## config.mk

```make
export PLATFORM = ihp-sg13g2
export DESIGN_NAME = mips_mc_control
export DESIGN_NICKNAME = d
export VERILOG_FILES = /design/src/rtl/mips_mc_control.sv
export SDC_FILE = /design/constraint.sdc
export NUM_CORES = 1
export LEC_CHECK = 0
export ABC_AREA = 1
export CAP_MARGIN = 20
export CORE_AREA = 17 17 80 83
export DETAILED_ROUTE_END_ITERATION = 7
export DIE_AREA = 0 0 97 100
export DONT_BUFFER_PORTS = 1
export PLACE_DENSITY = 0.4
export SYNTH_ARGS = -nofsm -noshare
export SYNTH_HDL_FRONTEND = slang
export SYNTH_SLANG_ARGS = --single-unit
```

## constraint.sdc

```tcl
create_clock -name clk -period 2.4 [get_ports clk]
set_input_delay 0.72 -clock clk [delete_from_list [all_inputs] [get_ports clk]]
set_output_delay 0.72 -clock clk [all_outputs]
set_load 0.01 [all_outputs]
```

## src/rtl/mips_mc_control.sv

```systemverilog
// Multicycle MIPS control FSM: sequences fetch/decode/execute/memory/writeback and
// drives datapath enables plus the 4-bit ALU op; outputs decode from the state register.
module mips_mc_control #(
    parameter logic [3:0] RESET_STATE = 4'd0
) (
    input  logic       clk,
    input  logic       reset_n,
    input  logic [5:0] opcode,
    input  logic [5:0] funct,
    input  logic       zero,
    input  logic       mem_ready,
    output logic       mem_req,
    output logic       mem_write,
    output logic       iord,
    output logic       ir_write,
    output logic       pc_write,
    output logic [1:0] pc_src,
    output logic       alu_src_a,
    output logic [1:0] alu_src_b,
    output logic [3:0] alu_op,
    output logic       reg_dst,
    output logic       mem_to_reg,
    output logic       reg_write,
    output logic       illegal,
    output logic [3:0] state_dbg
);

    typedef enum logic [3:0] {
        FETCH    = 4'd0,
        DECODE   = 4'd1,
        MEMADR   = 4'd2,
        MEMRD    = 4'd3,
        MEMWB    = 4'd4,
        MEMWR    = 4'd5,
        EXECUTE  = 4'd6,
        ALUWB    = 4'd7,
        BRANCH   = 4'd8,
        ADDIEXEC = 4'd9,
        ADDIWB   = 4'd10,
        JUMP     = 4'd11
    } state_t;

    localparam logic [5:0] OP_RTYPE = 6'b000000;
    localparam logic [5:0] OP_J     = 6'b000010;
    localparam logic [5:0] OP_BEQ   = 6'b000100;
    localparam logic [5:0] OP_ADDI  = 6'b001000;
    localparam logic [5:0] OP_LW    = 6'b100011;
    localparam logic [5:0] OP_SW    = 6'b101011;

    localparam logic [3:0] ALU_ADD = 4'b0000;
    localparam logic [3:0] ALU_SUB = 4'b0010;
    localparam logic [3:0] ALU_AND = 4'b0100;
    localparam logic [3:0] ALU_OR  = 4'b0101;
    localparam logic [3:0] ALU_XOR = 4'b0110;
    localparam logic [3:0] ALU_NOR = 4'b0111;
    localparam logic [3:0] ALU_SLT = 4'b1010;

    state_t     state;
    state_t     next_state;
    state_t     cur;
    logic       funct_ok;
    logic [3:0] funct_alu_op;
    logic       decode_illegal;

    always_comb begin
        funct_ok     = 1'b1;
        funct_alu_op = ALU_ADD;
        case (funct)
            6'b100000: funct_alu_op = ALU_ADD;
            6'b100010: funct_alu_op = ALU_SUB;
            6'b100100: funct_alu_op = ALU_AND;
            6'b100101: funct_alu_op = ALU_OR;
            6'b100110: funct_alu_op = ALU_XOR;
            6'b100111: funct_alu_op = ALU_NOR;
            6'b101010: funct_alu_op = ALU_SLT;
            default:   funct_ok     = 1'b0;
        endcase
    end

    always_comb begin
        decode_illegal = 1'b0;
        case (opcode)
            OP_LW, OP_SW, OP_BEQ, OP_ADDI, OP_J: decode_illegal = 1'b0;
            OP_RTYPE:                            decode_illegal = !funct_ok;
            default:                             decode_illegal = 1'b1;
        endcase
    end

    always_comb begin
        next_state = FETCH;
        case (state)
            FETCH:    next_state = mem_ready ? DECODE : FETCH;
            DECODE: begin
                case (opcode)
                    OP_LW, OP_SW: next_state = MEMADR;
                    OP_RTYPE:     next_state = funct_ok ? EXECUTE : FETCH;
                    OP_BEQ:       next_state = BRANCH;
                    OP_ADDI:      next_state = ADDIEXEC;
                    OP_J:         next_state = JUMP;
                    default:      next_state = FETCH;
                endcase
            end
            // IR is stable across the instruction, so opcode still selects lw vs sw here
            MEMADR:   next_state = (opcode == OP_SW) ? MEMWR : MEMRD;
            MEMRD:    next_state = mem_ready ? MEMWB : MEMRD;
            MEMWB:    next_state = FETCH;
            MEMWR:    next_state = mem_ready ? FETCH : MEMWR;
            EXECUTE:  next_state = ALUWB;
            ALUWB:    next_state = FETCH;
            BRANCH:   next_state = FETCH;
            ADDIEXEC: next_state = ADDIWB;
            ADDIWB:   next_state = FETCH;
            JUMP:     next_state = FETCH;
            default:  next_state = FETCH;
        endcase
    end

    always_ff @(posedge clk) begin
        if (!reset_n) begin
            state <= state_t'(RESET_STATE);
        end else begin
            state <= next_state;
        end
    end

    // While reset is held the datapath sees FETCH controls, whatever the register holds
    assign cur       = reset_n ? state : FETCH;
    assign state_dbg = state;

    always_comb begin
        mem_req    = 1'b0;
        mem_write  = 1'b0;
        iord       = 1'b0;
        ir_write   = 1'b0;
        pc_write   = 1'b0;
        pc_src     = 2'b00;
        alu_src_a  = 1'b0;
        alu_src_b  = 2'b00;
        alu_op     = ALU_ADD;
        reg_dst    = 1'b0;
        mem_to_reg = 1'b0;
        reg_write  = 1'b0;
        illegal    = 1'b0;
        case (cur)
            FETCH: begin
                mem_req   = 1'b1;
                alu_src_b = 2'b01;
                ir_write  = mem_ready;
                pc_write  = mem_ready;
            end
            DECODE: begin
                alu_src_b = 2'b11;
                illegal   = decode_illegal;
            end
            MEMADR: begin
                alu_src_a = 1'b1;
                alu_src_b = 2'b10;
            end
            MEMRD: begin
                mem_req = 1'b1;
                iord    = 1'b1;
            end
            MEMWB: begin
                mem_to_reg = 1'b1;
                reg_write  = 1'b1;
            end
            MEMWR: begin
                mem_req   = 1'b1;
                mem_write = 1'b1;
                iord      = 1'b1;
            end
            EXECUTE: begin
                alu_src_a = 1'b1;
                alu_op    = funct_alu_op;
            end
            ALUWB: begin
                reg_dst   = 1'b1;
                reg_write = 1'b1;
            end
            BRANCH: begin
                alu_src_a = 1'b1;
                alu_op    = ALU_SUB;
                pc_src    = 2'b01;
                pc_write  = zero;
            end
            ADDIEXEC: begin
                alu_src_a = 1'b1;
                alu_src_b = 2'b10;
            end
            ADDIWB: begin
                reg_write = 1'b1;
            end
            JUMP: begin
                pc_src   = 2'b10;
                pc_write = 1'b1;
            end
            default: ;
        endcase
    end

endmodule

```

## ihp-sg13g2_excerpts/config.mk

```make
# Some lines of ihp-sg13g2/config.mk
# A value set with ?= is a default, which the design's own settings replace.
export DONT_USE_CELLS += \
sg13g2_lgcp_1 \
sg13g2_sighold \
sg13g2_slgcp_1 \
sg13g2_dfrbp_2
export IO_PLACER_V ?= Metal2
export IO_PLACER_H ?= Metal3
export CORE_MARGIN ?= 17.5
export PLACE_DENSITY ?= 0.65
export MIN_ROUTING_LAYER    ?= Metal2
export MAX_ROUTING_LAYER    ?= Metal5
```

## ihp-sg13g2_excerpts/tech.lef

```lef
# Some lines of ihp-sg13g2/lef/sg13g2_tech.lef
LAYER Metal2
  TYPE ROUTING ;
  DIRECTION VERTICAL ;
  PITCH 0.48 ;
  WIDTH 0.20 ;
END Metal2
LAYER Metal3
  TYPE ROUTING ;
  DIRECTION HORIZONTAL ;
  PITCH 0.42 ;
  WIDTH 0.20 ;
END Metal3
LAYER Metal4
  TYPE ROUTING ;
  DIRECTION VERTICAL ;
  PITCH 0.48 ;
  WIDTH 0.20 ;
END Metal4
LAYER Metal5
  TYPE ROUTING ;
  DIRECTION HORIZONTAL ;
  PITCH 0.42 ;
  WIDTH 0.20 ;
END Metal5
# Some lines of ihp-sg13g2/lef/sg13g2_stdcell.lef
SITE CoreSite
  CLASS CORE ;
  SIZE 0.48 BY 3.78 ;
END CoreSite
```

## ihp-sg13g2_excerpts/setRC.tcl

```tcl
# Some lines of ihp-sg13g2/setRC.tcl
# Resistance in kohm and capacitance in pF, per um of wire. Final timing uses extracted values instead.
set_layer_rc -layer Metal2 -resistance 2.53519E-03 -capacitance 1.69121E-04
set_layer_rc -layer Metal3 -resistance 1.54329E-03 -capacitance 1.82832E-04
set_layer_rc -layer Metal4 -resistance 6.31424E-04 -capacitance 1.66454E-04
set_layer_rc -layer Metal5 -resistance 6.84051E-04 -capacitance 8.57431E-05
set_wire_rc -signal -resistance 2.07259E-03 -capacitance 1.73072E-04
set_wire_rc -clock -resistance 2.48603E-03 -capacitance 1.44812E-04
```

## ihp-sg13g2_excerpts/cells.lib

```liberty
/* Excerpt of the cell library that the flow read, with its values unchanged. It holds, for a
   selection of cell families, the type with the most instances after synthesis (run 1). It also
   covers part of the worst setup path after synthesis (run 1). Delay tables are given for some arcs
   of that path. Further tables are examples, with their first few index points only. Other cells,
   attributes and tables are omitted. */
/* ihp-sg13g2/lib/sg13g2_stdcell_typ_1p20V_25C.lib */
library (sg13g2_stdcell_typ_1p20V_25C) {
  delay_model : table_lookup;
  capacitive_load_unit (1,pf);
  leakage_power_unit : "1pW";
  time_unit : "1ns";
  voltage_unit : "1V";
  nom_temperature : 25;
  nom_voltage : 1.2;
  operating_conditions (sg13g2_stdcell_typ_1p20V_25C) {
    process : 1;
    temperature : 25;
    voltage : 1.2;
  }
  power_lut_template (POWER_7x7ds1) {
    variable_1 : input_transition_time;
    variable_2 : total_output_net_capacitance;
  }
  lu_table_template (TIMING_DELAY_7x7ds1) {
    variable_1 : input_net_transition;
    variable_2 : total_output_net_capacitance;
  }
  cell (sg13g2_a21oi_1) {
    area : 9.072;
    cell_leakage_power : 114.477;
    pin (Y) {
      direction : "output";
      function : "!((A1*A2)+B1)";
    }
    pin (A1) {
      direction : "input";
      capacitance : 0.00301392;
      rise_capacitance : 0.00298592;
      fall_capacitance : 0.00304192;
    }
    pin (A2) {
      direction : "input";
      capacitance : 0.00304949;
      rise_capacitance : 0.00309582;
      fall_capacitance : 0.00300316;
    }
    pin (B1) {
      direction : "input";
      capacitance : 0.00287829;
      rise_capacitance : 0.0029488;
      fall_capacitance : 0.00280779;
    }
  }
  cell (sg13g2_inv_1) {
    area : 5.4432;
    cell_leakage_power : 63.0032;
    pin (Y) {
      direction : "output";
      function : "!(A)";
      timing () {
        related_pin : "A";
        timing_sense : negative_unate;
        timing_type : combinational;
        cell_fall (TIMING_DELAY_7x7ds1) {
          index_1 ("0.0186, 0.0966, 0.174, 0.3294, 0.6408, 1.263, 2.5074");
          index_2 ("0.001, 0.0234, 0.039, 0.0648, 0.108, 0.18, 0.3");
          values ( \
            "0.0198838, 0.0721482, 0.106608, 0.163526, 0.258838, 0.417664, 0.68239", \
            "0.0396842, 0.11785, 0.155482, 0.21366, 0.309006, 0.467732, 0.732414", \
            "0.0504068, 0.151895, 0.196172, 0.259858, 0.357974, 0.517016, 0.781368", \
            "0.0639681, 0.20284, 0.259958, 0.33725, 0.447722, 0.613551, 0.87889", \
            "0.0825663, 0.278092, 0.355484, 0.457674, 0.59548, 0.788178, 1.07181", \
            "0.10692, 0.382434, 0.493138, 0.633677, 0.820791, 1.06594, 1.40599", \
            "0.138582, 0.518518, 0.678865, 0.883179, 1.1421, 1.4823, 1.92415" \
          );
        }
      }
    }
    pin (A) {
      direction : "input";
      capacitance : 0.00286745;
      rise_capacitance : 0.0029192;
      fall_capacitance : 0.00281571;
    }
  }
  cell (sg13g2_nand2_1) {
    area : 7.2576;
    cell_leakage_power : 81.2456;
    pin (Y) {
      direction : "output";
      function : "!(A*B)";
      internal_power () {
        related_pin : "B";
        rise_power (POWER_7x7ds1) {
          index_1 ("0.0186, 0.0966");
          index_2 ("0.001, 0.0234, 0.039");
          values ( \
            "0.00191815, 0.00206323, 0.00203896", \
            "0.00176814, 0.00192937, 0.00193448" \
          );
        }
      }
    }
    pin (A) {
      direction : "input";
      capacitance : 0.00288593;
      rise_capacitance : 0.00292764;
      fall_capacitance : 0.00284422;
    }
    pin (B) {
      direction : "input";
      capacitance : 0.00297812;
      rise_capacitance : 0.00309603;
      fall_capacitance : 0.0028602;
    }
  }
  cell (sg13g2_nor2_1) {
    area : 7.2576;
    cell_leakage_power : 82.9235;
    pin (Y) {
      direction : "output";
      function : "!(A+B)";
    }
    pin (A) {
      direction : "input";
      capacitance : 0.00304068;
      rise_capacitance : 0.00301218;
      fall_capacitance : 0.00306918;
    }
    pin (B) {
      direction : "input";
      capacitance : 0.00291906;
      rise_capacitance : 0.00299277;
      fall_capacitance : 0.00284534;
    }
  }
  cell (sg13g2_nor3_1) {
    area : 9.072;
    pin (Y) {
      direction : "output";
      function : "!(A+B+C)";
      timing () {
        related_pin : "C";
        timing_sense : negative_unate;
        timing_type : combinational;
        cell_rise (TIMING_DELAY_7x7ds1) {
          index_1 ("0.0186, 0.0966, 0.174, 0.3294, 0.6408, 1.263, 2.5074");
          index_2 ("0.001, 0.0234, 0.039, 0.0648, 0.108, 0.18, 0.3");
          values ( \
            "0.05497, 0.255903, 0.392517, 0.618077, 0.995398, 1.62475, 2.67217", \
            "0.079928, 0.28532, 0.42247, 0.648649, 1.02742, 1.6559, 2.70405", \
            "0.0963977, 0.315647, 0.452484, 0.678887, 1.0568, 1.68655, 2.73439", \
            "0.11943, 0.375461, 0.516709, 0.74326, 1.12112, 1.75048, 2.79877", \
            "0.152682, 0.473243, 0.633798, 0.873176, 1.25466, 1.88333, 2.93113", \
            "0.200094, 0.611651, 0.809913, 1.09075, 1.50509, 2.14683, 3.19143", \
            "0.268871, 0.802406, 1.05985, 1.41127, 1.91209, 2.6306, 3.7215" \
          );
        }
      }
    }
    pin (A) {
      direction : "input";
      capacitance : 0.00301098;
      rise_capacitance : 0.00297013;
      fall_capacitance : 0.00305182;
    }
    pin (B) {
      direction : "input";
      capacitance : 0.00302226;
      rise_capacitance : 0.00301265;
      fall_capacitance : 0.00303188;
    }
    pin (C) {
      direction : "input";
      capacitance : 0.00289876;
      rise_capacitance : 0.00297618;
      fall_capacitance : 0.00282134;
    }
  }
  cell (sg13g2_o21ai_1) {
    area : 9.072;
    cell_leakage_power : 126.64;
    pin (Y) {
      direction : "output";
      function : "!((A1+A2)*B1)";
    }
    pin (A1) {
      direction : "input";
      capacitance : 0.00337155;
      rise_capacitance : 0.00346418;
      fall_capacitance : 0.00327892;
    }
    pin (A2) {
      direction : "input";
      capacitance : 0.0033406;
      rise_capacitance : 0.00352754;
      fall_capacitance : 0.00315366;
    }
    pin (B1) {
      direction : "input";
      capacitance : 0.00320963;
      rise_capacitance : 0.00329962;
      fall_capacitance : 0.00311964;
    }
  }
}
```

**Use of the excerpt's cells after synthesis (run 1)**

Instances and area:

| cell | count | area of all instances (um^2) |
|---|---|---|
| nand2_1 | 24 | 174.2 |
| nor2_1 | 21 | 152.4 |
| inv_1 | 13 | 70.8 |
| a21oi_1 | 8 | 72.6 |
| o21ai_1 | 6 | 54.4 |
| nor3_1 | 5 | 45.4 |
| other types (13) | 37 | 513.5 |
| total | 114 | 1,083.2 |

**Worst setup path after synthesis (run 1), arc by arc**

Ideal clock, no wire load.

- Kind: input port to output port
- Arrival at the input port: 0.7200 ns

Arc by arc:

| cell | pins | edges | input transition (ns) | fanout | load (pF) | cell delay (ns) |
|---|---|---|---|---|---|---|
| inv_1 | A -> Y | rise -> fall | 0.0000 | 2 | 0.0059 | 0.0252 |
| nor3_1 | C -> Y | fall -> rise | 0.0210 | 2 | 0.0059 | 0.0995 |
| and3_1 | C -> X | rise -> rise | 0.1123 | 2 | 0.0125 | 0.1755 |
| and2_1 | A -> X | rise -> rise | 0.0689 | 1 | 0.0100 | 0.1149 |

- Arrival time: 1.1352 ns
- Required time: 1.6800 ns
- Path slack: 0.5448 ns

==> results of run 1 <==
[cell families after synthesis]
group	Yosys count	share of synthesized area [%]
compound gates	14	11.7
buf+inv	17	9.21
flops	4	18.1
other cells	1	0.670
simple gates	78	60.3
[layer usage]
| metal | vias to the layer above | routed length (um) | GRT usage [%] |
|---|---|---|---|
| Metal1 | 365 | - | - |
| Metal2 | 281 | 1500 | 10.2 |
| Metal3 | 0 | 1140 | 6.15 |
| Metal4 | 0 | 0 | 0 |
| Metal5 | - | 0 | 0 |
[layout make-up]
cell class	count	area, um^2	share of cell area, %
Clock buffer	3	27.2	2.40
Inverter	17	99.8	8.81
Multi-Input combinational cell	92	780	68.9
Sequential cell	4	196	17.3
Tie cell	4	29.0	2.56
[critical path: stages]
cell,delay (ns)
nor2_1,0.09
nand3_1,0.11
nor2_1,0.10
and2_1,0.12
nor3_2,0.04
[final timing paths]
kind	startpoint	endpoint	slack, ns	depth (start not counted)
min	state_dbg[0]	state_dbg[0]	0.49	3
min reg2reg	state_dbg[0]	state_dbg[0]	0.49	3
max reg2reg	state_dbg[1]	state_dbg[2]	1.43	7
max	opcode[4]	illegal	0.49	5
[per-stage QoR]
step	area (um^2)	cells	hold slack, ns
finish	1130	120	0.486
global placement	1100	117	0.500
global route	1130	120	0.538
floorplan	1100	117	0.413
detailed placement	1100	117	0.491
CTS	1130	120	0.502
[report_power, final]
| group | switching [W] | internal, W |
|---|---|---|
| clock network | 0.0000160 | 0.0000243 |
| registers | 0.00000174 | 0.0000918 |
| logic | 0.0000134 | 0.00000727 |
| total | 0.0000312 | 0.000123 |
[synth_stat cells]
master | number | area (um^2)
a21oi_1 | 8 | 72.6
and2_1 | 3 | 27.2
and3_1 | 1 | 12.7
dfrbpq_1 | 4 | 196
inv_1 | 13 | 70.8
inv_2 | 4 | 29.0
nand2_1 | 24 | 174
nand2_2 | 2 | 21.8
nand2b_1 | 2 | 18.1
nand3_1 | 7 | 63.5
nor2_1 | 21 | 152
nor2_2 | 5 | 54.4
nor2b_1 | 5 | 45.4
nor2b_2 | 1 | 12.7
nor3_1 | 5 | 45.4
nor3_2 | 1 | 16.3
o21ai_1 | 6 | 54.4
or2_1 | 1 | 9.07
tiehi | 1 | 7.26
==> results.cfg, run 1 <==
[sta]
slew_violations = 0
fmax_ghz = 0.524
min_period_ns = 1.91
final-setup-viol-count = 0
drv_fanout = 0
hold_violations = 0
clock_skew_ns = 0.00188
rsz0062_at_grt = no
fin_crit_sh_pct = 79.5
worst_pin_slew_ns = 0.190
max-slew-margin-rel_pct = 92.4
worst_slack_ns = 0.492
finalSetupTns_ns = 0

[layout]
largest_reg_flops = 4
final_cell_mix = nand2_1, nor2_1, inv_1, a21oi_1, nand3_1
fillers = 284
antenna_cells = 0
layout_commonest_cell = nand2_1
areaGrowthSynthToFinish_pct = 4.52
fin_nets = 138
finish.utilization_pct = 30.0
drive_gt1_share_pct = 13.3

[detailed_routing]
drc = 0
first_pass_iters = 4
drtIter0Drc = 26
wl_mm = 2.65
vias_per_cell = 5.38
drtAntennaViolNets = 0
num_vias = 646
avgRoutedWirePerCell_um = 22.1

[setup_path]
critical_path_class = in -> out
arrival_ns = 1.19
cp_max_fo = 3
worstSetupStartpointType = input port
required_ns = 1.68
critPathCaptureType = output pin

[place]
dp_hpwl_mm = 2.42
io_buffers = 0
pre_cts_ws_ns = 0.488
gp_congestion = 0.462

[clock_tree]
clock_latency_ns = 0.13
htreeDepth = 1
cts_max_path_buffers = 2
cts_setup_buffers = 0
cts.repair.resized = 0
numCtsBuffers = 3
cts_root_buffer = buf_2
clkTransAtPathRegs_ns = 0.03
hold_buffers = 0
cts_sinks = 4
cts_tree = done

[synth]
synth-seq-area-share_pct = 18.1
yosys_warnings = 1
synth.distinct_cells = 19
synth_area_um2 = 1080
synth_seq_cells = 4
syn-instance-count = 114
syn_area_per_cell_um2 = 9.50

[power_and_ir_drop]
finalPower_w = 0.000155
leakagePower_nw = 163
cellPowerDensity_nw_per_um2 = 137
ir_worst_vdd_v = 0.00115

[global_routing]
overflow = 0
first_global_vias = 691
grt_max_degree = 8
grt_pass1_wl_mm = 4.15
grt_use_total_pct = 3.94
grt_antenna_before_repair = 0

[min_path]
hold_class = reg -> reg

[status]
run_status = complete, no violations

[flow_run]
maxCapViolations = 0

[die]
fp.dieH_um = 100
row_count = 16
taps = 0
io_pins = 38
die_x_um = 97
dieArea_um2 = 9700
core_area_um2 = 3770
start_util_pct = 28.7
(Power assumes the default switching activity.)
==> run 2: changes to the inputs <==
Settings changed: ABC_AREA 1 to 0, PLACE_DENSITY 0.4 to 0.47.
Clock period 2.4 ns to 2 ns, I/O delays scaled along.
==> run 2 against run 1 <==
Effect of this change: clock skew down 0.00056 ns; worst hold slack got worse by 0.0042 ns; non-clock buffer count rose by 10; register-to-register slack worse by 0.54 ns; utilization up 3.9 points; critical endpoint unchanged; largest cell class unchanged; largest power group unchanged; highest routed layer is now Metal4.
==> results.cfg, run 2 <==
[power_and_ir_drop]
leakagePower_nw = 155
power.share.combinational_pct = 19.2
clkPwrFrac_pct = 23.9
p_int_w = 0.000155
finalPower_w = 0.000197
switching_power_w = 0.0000417
ir_worst_vdd_v = 0.000391
cellPowerDensity_nw_per_um2 = 154
seqPwrFrac_pct = 56.9
sw_frac_of_total_pct = 21.2

[sta]
final-setup-viol-count = 0
rsz0062_at_grt = no
worst_pin_slew_ns = 0.279
fmax_ghz = 0.572
slew_violations = 0
drv_fanout = 0
max-slew-margin-rel_pct = 88.9
finalSetupTns_ns = 0
clock_skew_ns = 0.00132
min_period_ns = 1.75
fin_crit_sh_pct = 87.4
hold_violations = 0

[synth]
synth_top_area_share_pct = 15.0
synth-seq-area-share_pct = 15.0
synth_mux_area_share_pct = 2.78
yosys_warnings = 1
syn-instance-count = 108
synthTopCellsByCount = nand2b_1, inv_1, nor2_1, nor2b_1, nor3_1
yosys.cell_count.top_type = nand2b_1
synth.distinct_cells = 30
synth_comb_area_leader = simple AND/OR/NAND/NOR gates
netlist_top_cells_area = dfrbpq_1, nand2b_1, buf_16
synth_compound_area_share_pct = 16.1
syn_area_per_cell_um2 = 12.1
yosysTopAreaCell = dfrbpq_1
synth_seq_cells = 4
yosys.area_share.simple_pct = 47.2
synthFlopType = dfrbpq_1
synth_area_um2 = 1300
synth_xor_area_share_pct = 3.34

[die]
fp.dieH_um = 100
dieArea_um2 = 9700
io_pins = 38
row_count = 16
core_area_um2 = 3770
die_x_um = 97
start_util_pct = 34.6
taps = 0

[global_routing]
overflow = 0
grt_busiest_layer = Metal2
grtUsagemetal2_pct = 11.7
grt_pass1_wl_mm = 5.02
grt_max_degree = 11
use_metal4_pct = 0
grt_antenna_before_repair = 0
metal3_usage_pct = 7.86
grt_use_total_pct = 4.76
first_global_vias = 778

[setup_path]
required_ns = 1.40
worstSetupStartpointType = input port
critPathTopFamily = simple AND/OR/NAND/NOR gates
rr_endpoint = state_dbg[1]
endpoint = illegal
critPathCaptureType = output pin
arrival_ns = 1.15
path_depth = 5
reg2reg_from = state_dbg[0]
critical_path_class = in -> out
slowest_delay_ns = 0.13
cp_slowest_cell = a221oi_1
worstPathCellList = nand2b_1 -> a221oi_1 -> buf_1 -> nand3_1 -> and3_1
cp_max_fo = 3
ff2ff_path_depth = 6
crit_start = funct[4]
r2r_slack_ns = 0.89
critical_path_buf_inv_count = 1

[place]
dp.cells = 115
dp_hpwl_mm = 2.68
io_buffers = 0
gp_congestion = 0.581

[detailed_routing]
num_vias = 734
drtIter0Drc = 40
vias_per_cell = 6.22
route.metal3.wl_mm = 1.55
first_pass_iters = 4
wirelength_metal2_mm = 1.57
drc = 0
drtAntennaViolNets = 0
dr_wl_metal4_um = 7
avgRoutedWirePerCell_um = 26.5
wl_mm = 3.13

[layout]
layout_commonest_cell = nand2b_1
largest_reg_flops = 4
stdcell_count = 118
drive_gt1_share_pct = 6.78
fin_nets = 136
final_cell_mix = nand2b_1, inv_1, buf_1, nor2b_1, nor2_1
antenna_cells = 0
areaGrowthSynthToFinish_pct = -1.81

[min_path]
hold_class = reg -> reg
hold_depth = 3

[flow_run]
maxCapViolations = 0

[status]
run_status = complete, no violations

[clock_tree]
cts_root_buffer = buf_2
cts_sinks = 4
cts_setup_buffers = 0
clock_latency_ns = 0.13
clkTransAtPathRegs_ns = 0.03
cts_tree = done
htreeDepth = 1
cts.repair.resized = 0
cts_max_path_buffers = 2
numCtsBuffers = 3
hold_buffers = 0
## run 2: changes by cell type in the layout (fill, tap and decap cells not counted), sizes merged, moves of 4 or more
cell    before  now
a221oi       0    4
inv         17    9
nor4         0    5
buf          3   13
nand3        7    1
a22oi        0    4
nand2b       2   12
nand2       26    5
nor2        26    8
## run 2: layout make-up
class                      count  area (um^2)
tie                            4         29.0
fill                         279         2490
multi-input combinational     88          905
inverter                       9         49.0
sequential                     4          196
clock buffer                   3         27.2
timing repair buffer          10         74.4
## run 2: worst min-delay path: cells and delay by family, from the launching register on
kind	cells	cell delay, ns
flops	1	0.26
simple gates	2	0.16
compound gates	1	0.03
## run 2: worst min path at each step
stage	from	end	slack, ns
after floorplan	state_dbg[3]	state_dbg[3]	0.42
after global placement	state_dbg[3]	state_dbg[2]	0.49
after detailed placement	state_dbg[3]	state_dbg[2]	0.49
after CTS	state_dbg[3]	state_dbg[2]	0.50
after global routing	state_dbg[3]	state_dbg[2]	0.56
final	state_dbg[3]	state_dbg[2]	0.48
## run 2: routing by layer
layer | vias up | part of all wire (%)
Metal1 | 399 | -
Metal2 | 331 | 50
Metal3 | 4 | 50
Metal4 | 0 | 0.22
Metal5 | - | 0
## run 2: kinds of logic (layout without fill, tap and decap cells)
group,after synthesis,in the layout
buf+inv,15,22
compound gates,20,20
flops,4,4
other cells,1,4
xor+xnor,3,3
simple gates,63,63
mux,2,2
## run 2: power groups by stage
| stage | registers, W | clock network [W] | logic (W) |
|---|---|---|---|
| finish | 0.000112 | 0.0000470 | 0.0000378 |
| global route | 0.000112 | 0.0000527 | 0.0000427 |
| CTS | 0.000112 | 0.0000484 | 0.0000381 |
| detailed placement | 0.000113 | 0 | 0.0000380 |
| global placement | 0.000113 | 0 | 0.0000379 |
| floorplan | 0.000113 | 0 | 0.0000359 |
## run 2: through the flow
step                      hold slack, ns  util (%)  area [um^2]  setup WS, ns
final                              0.481      33.9         1280         0.251
after global routing               0.556      33.9         1280         0.157
after CTS                          0.498      33.9         1280         0.238
after detailed placement           0.489      33.2         1250         0.240
after global placement             0.490      33.2         1250         0.237
after floorplan                    0.415         -         1330         0.211
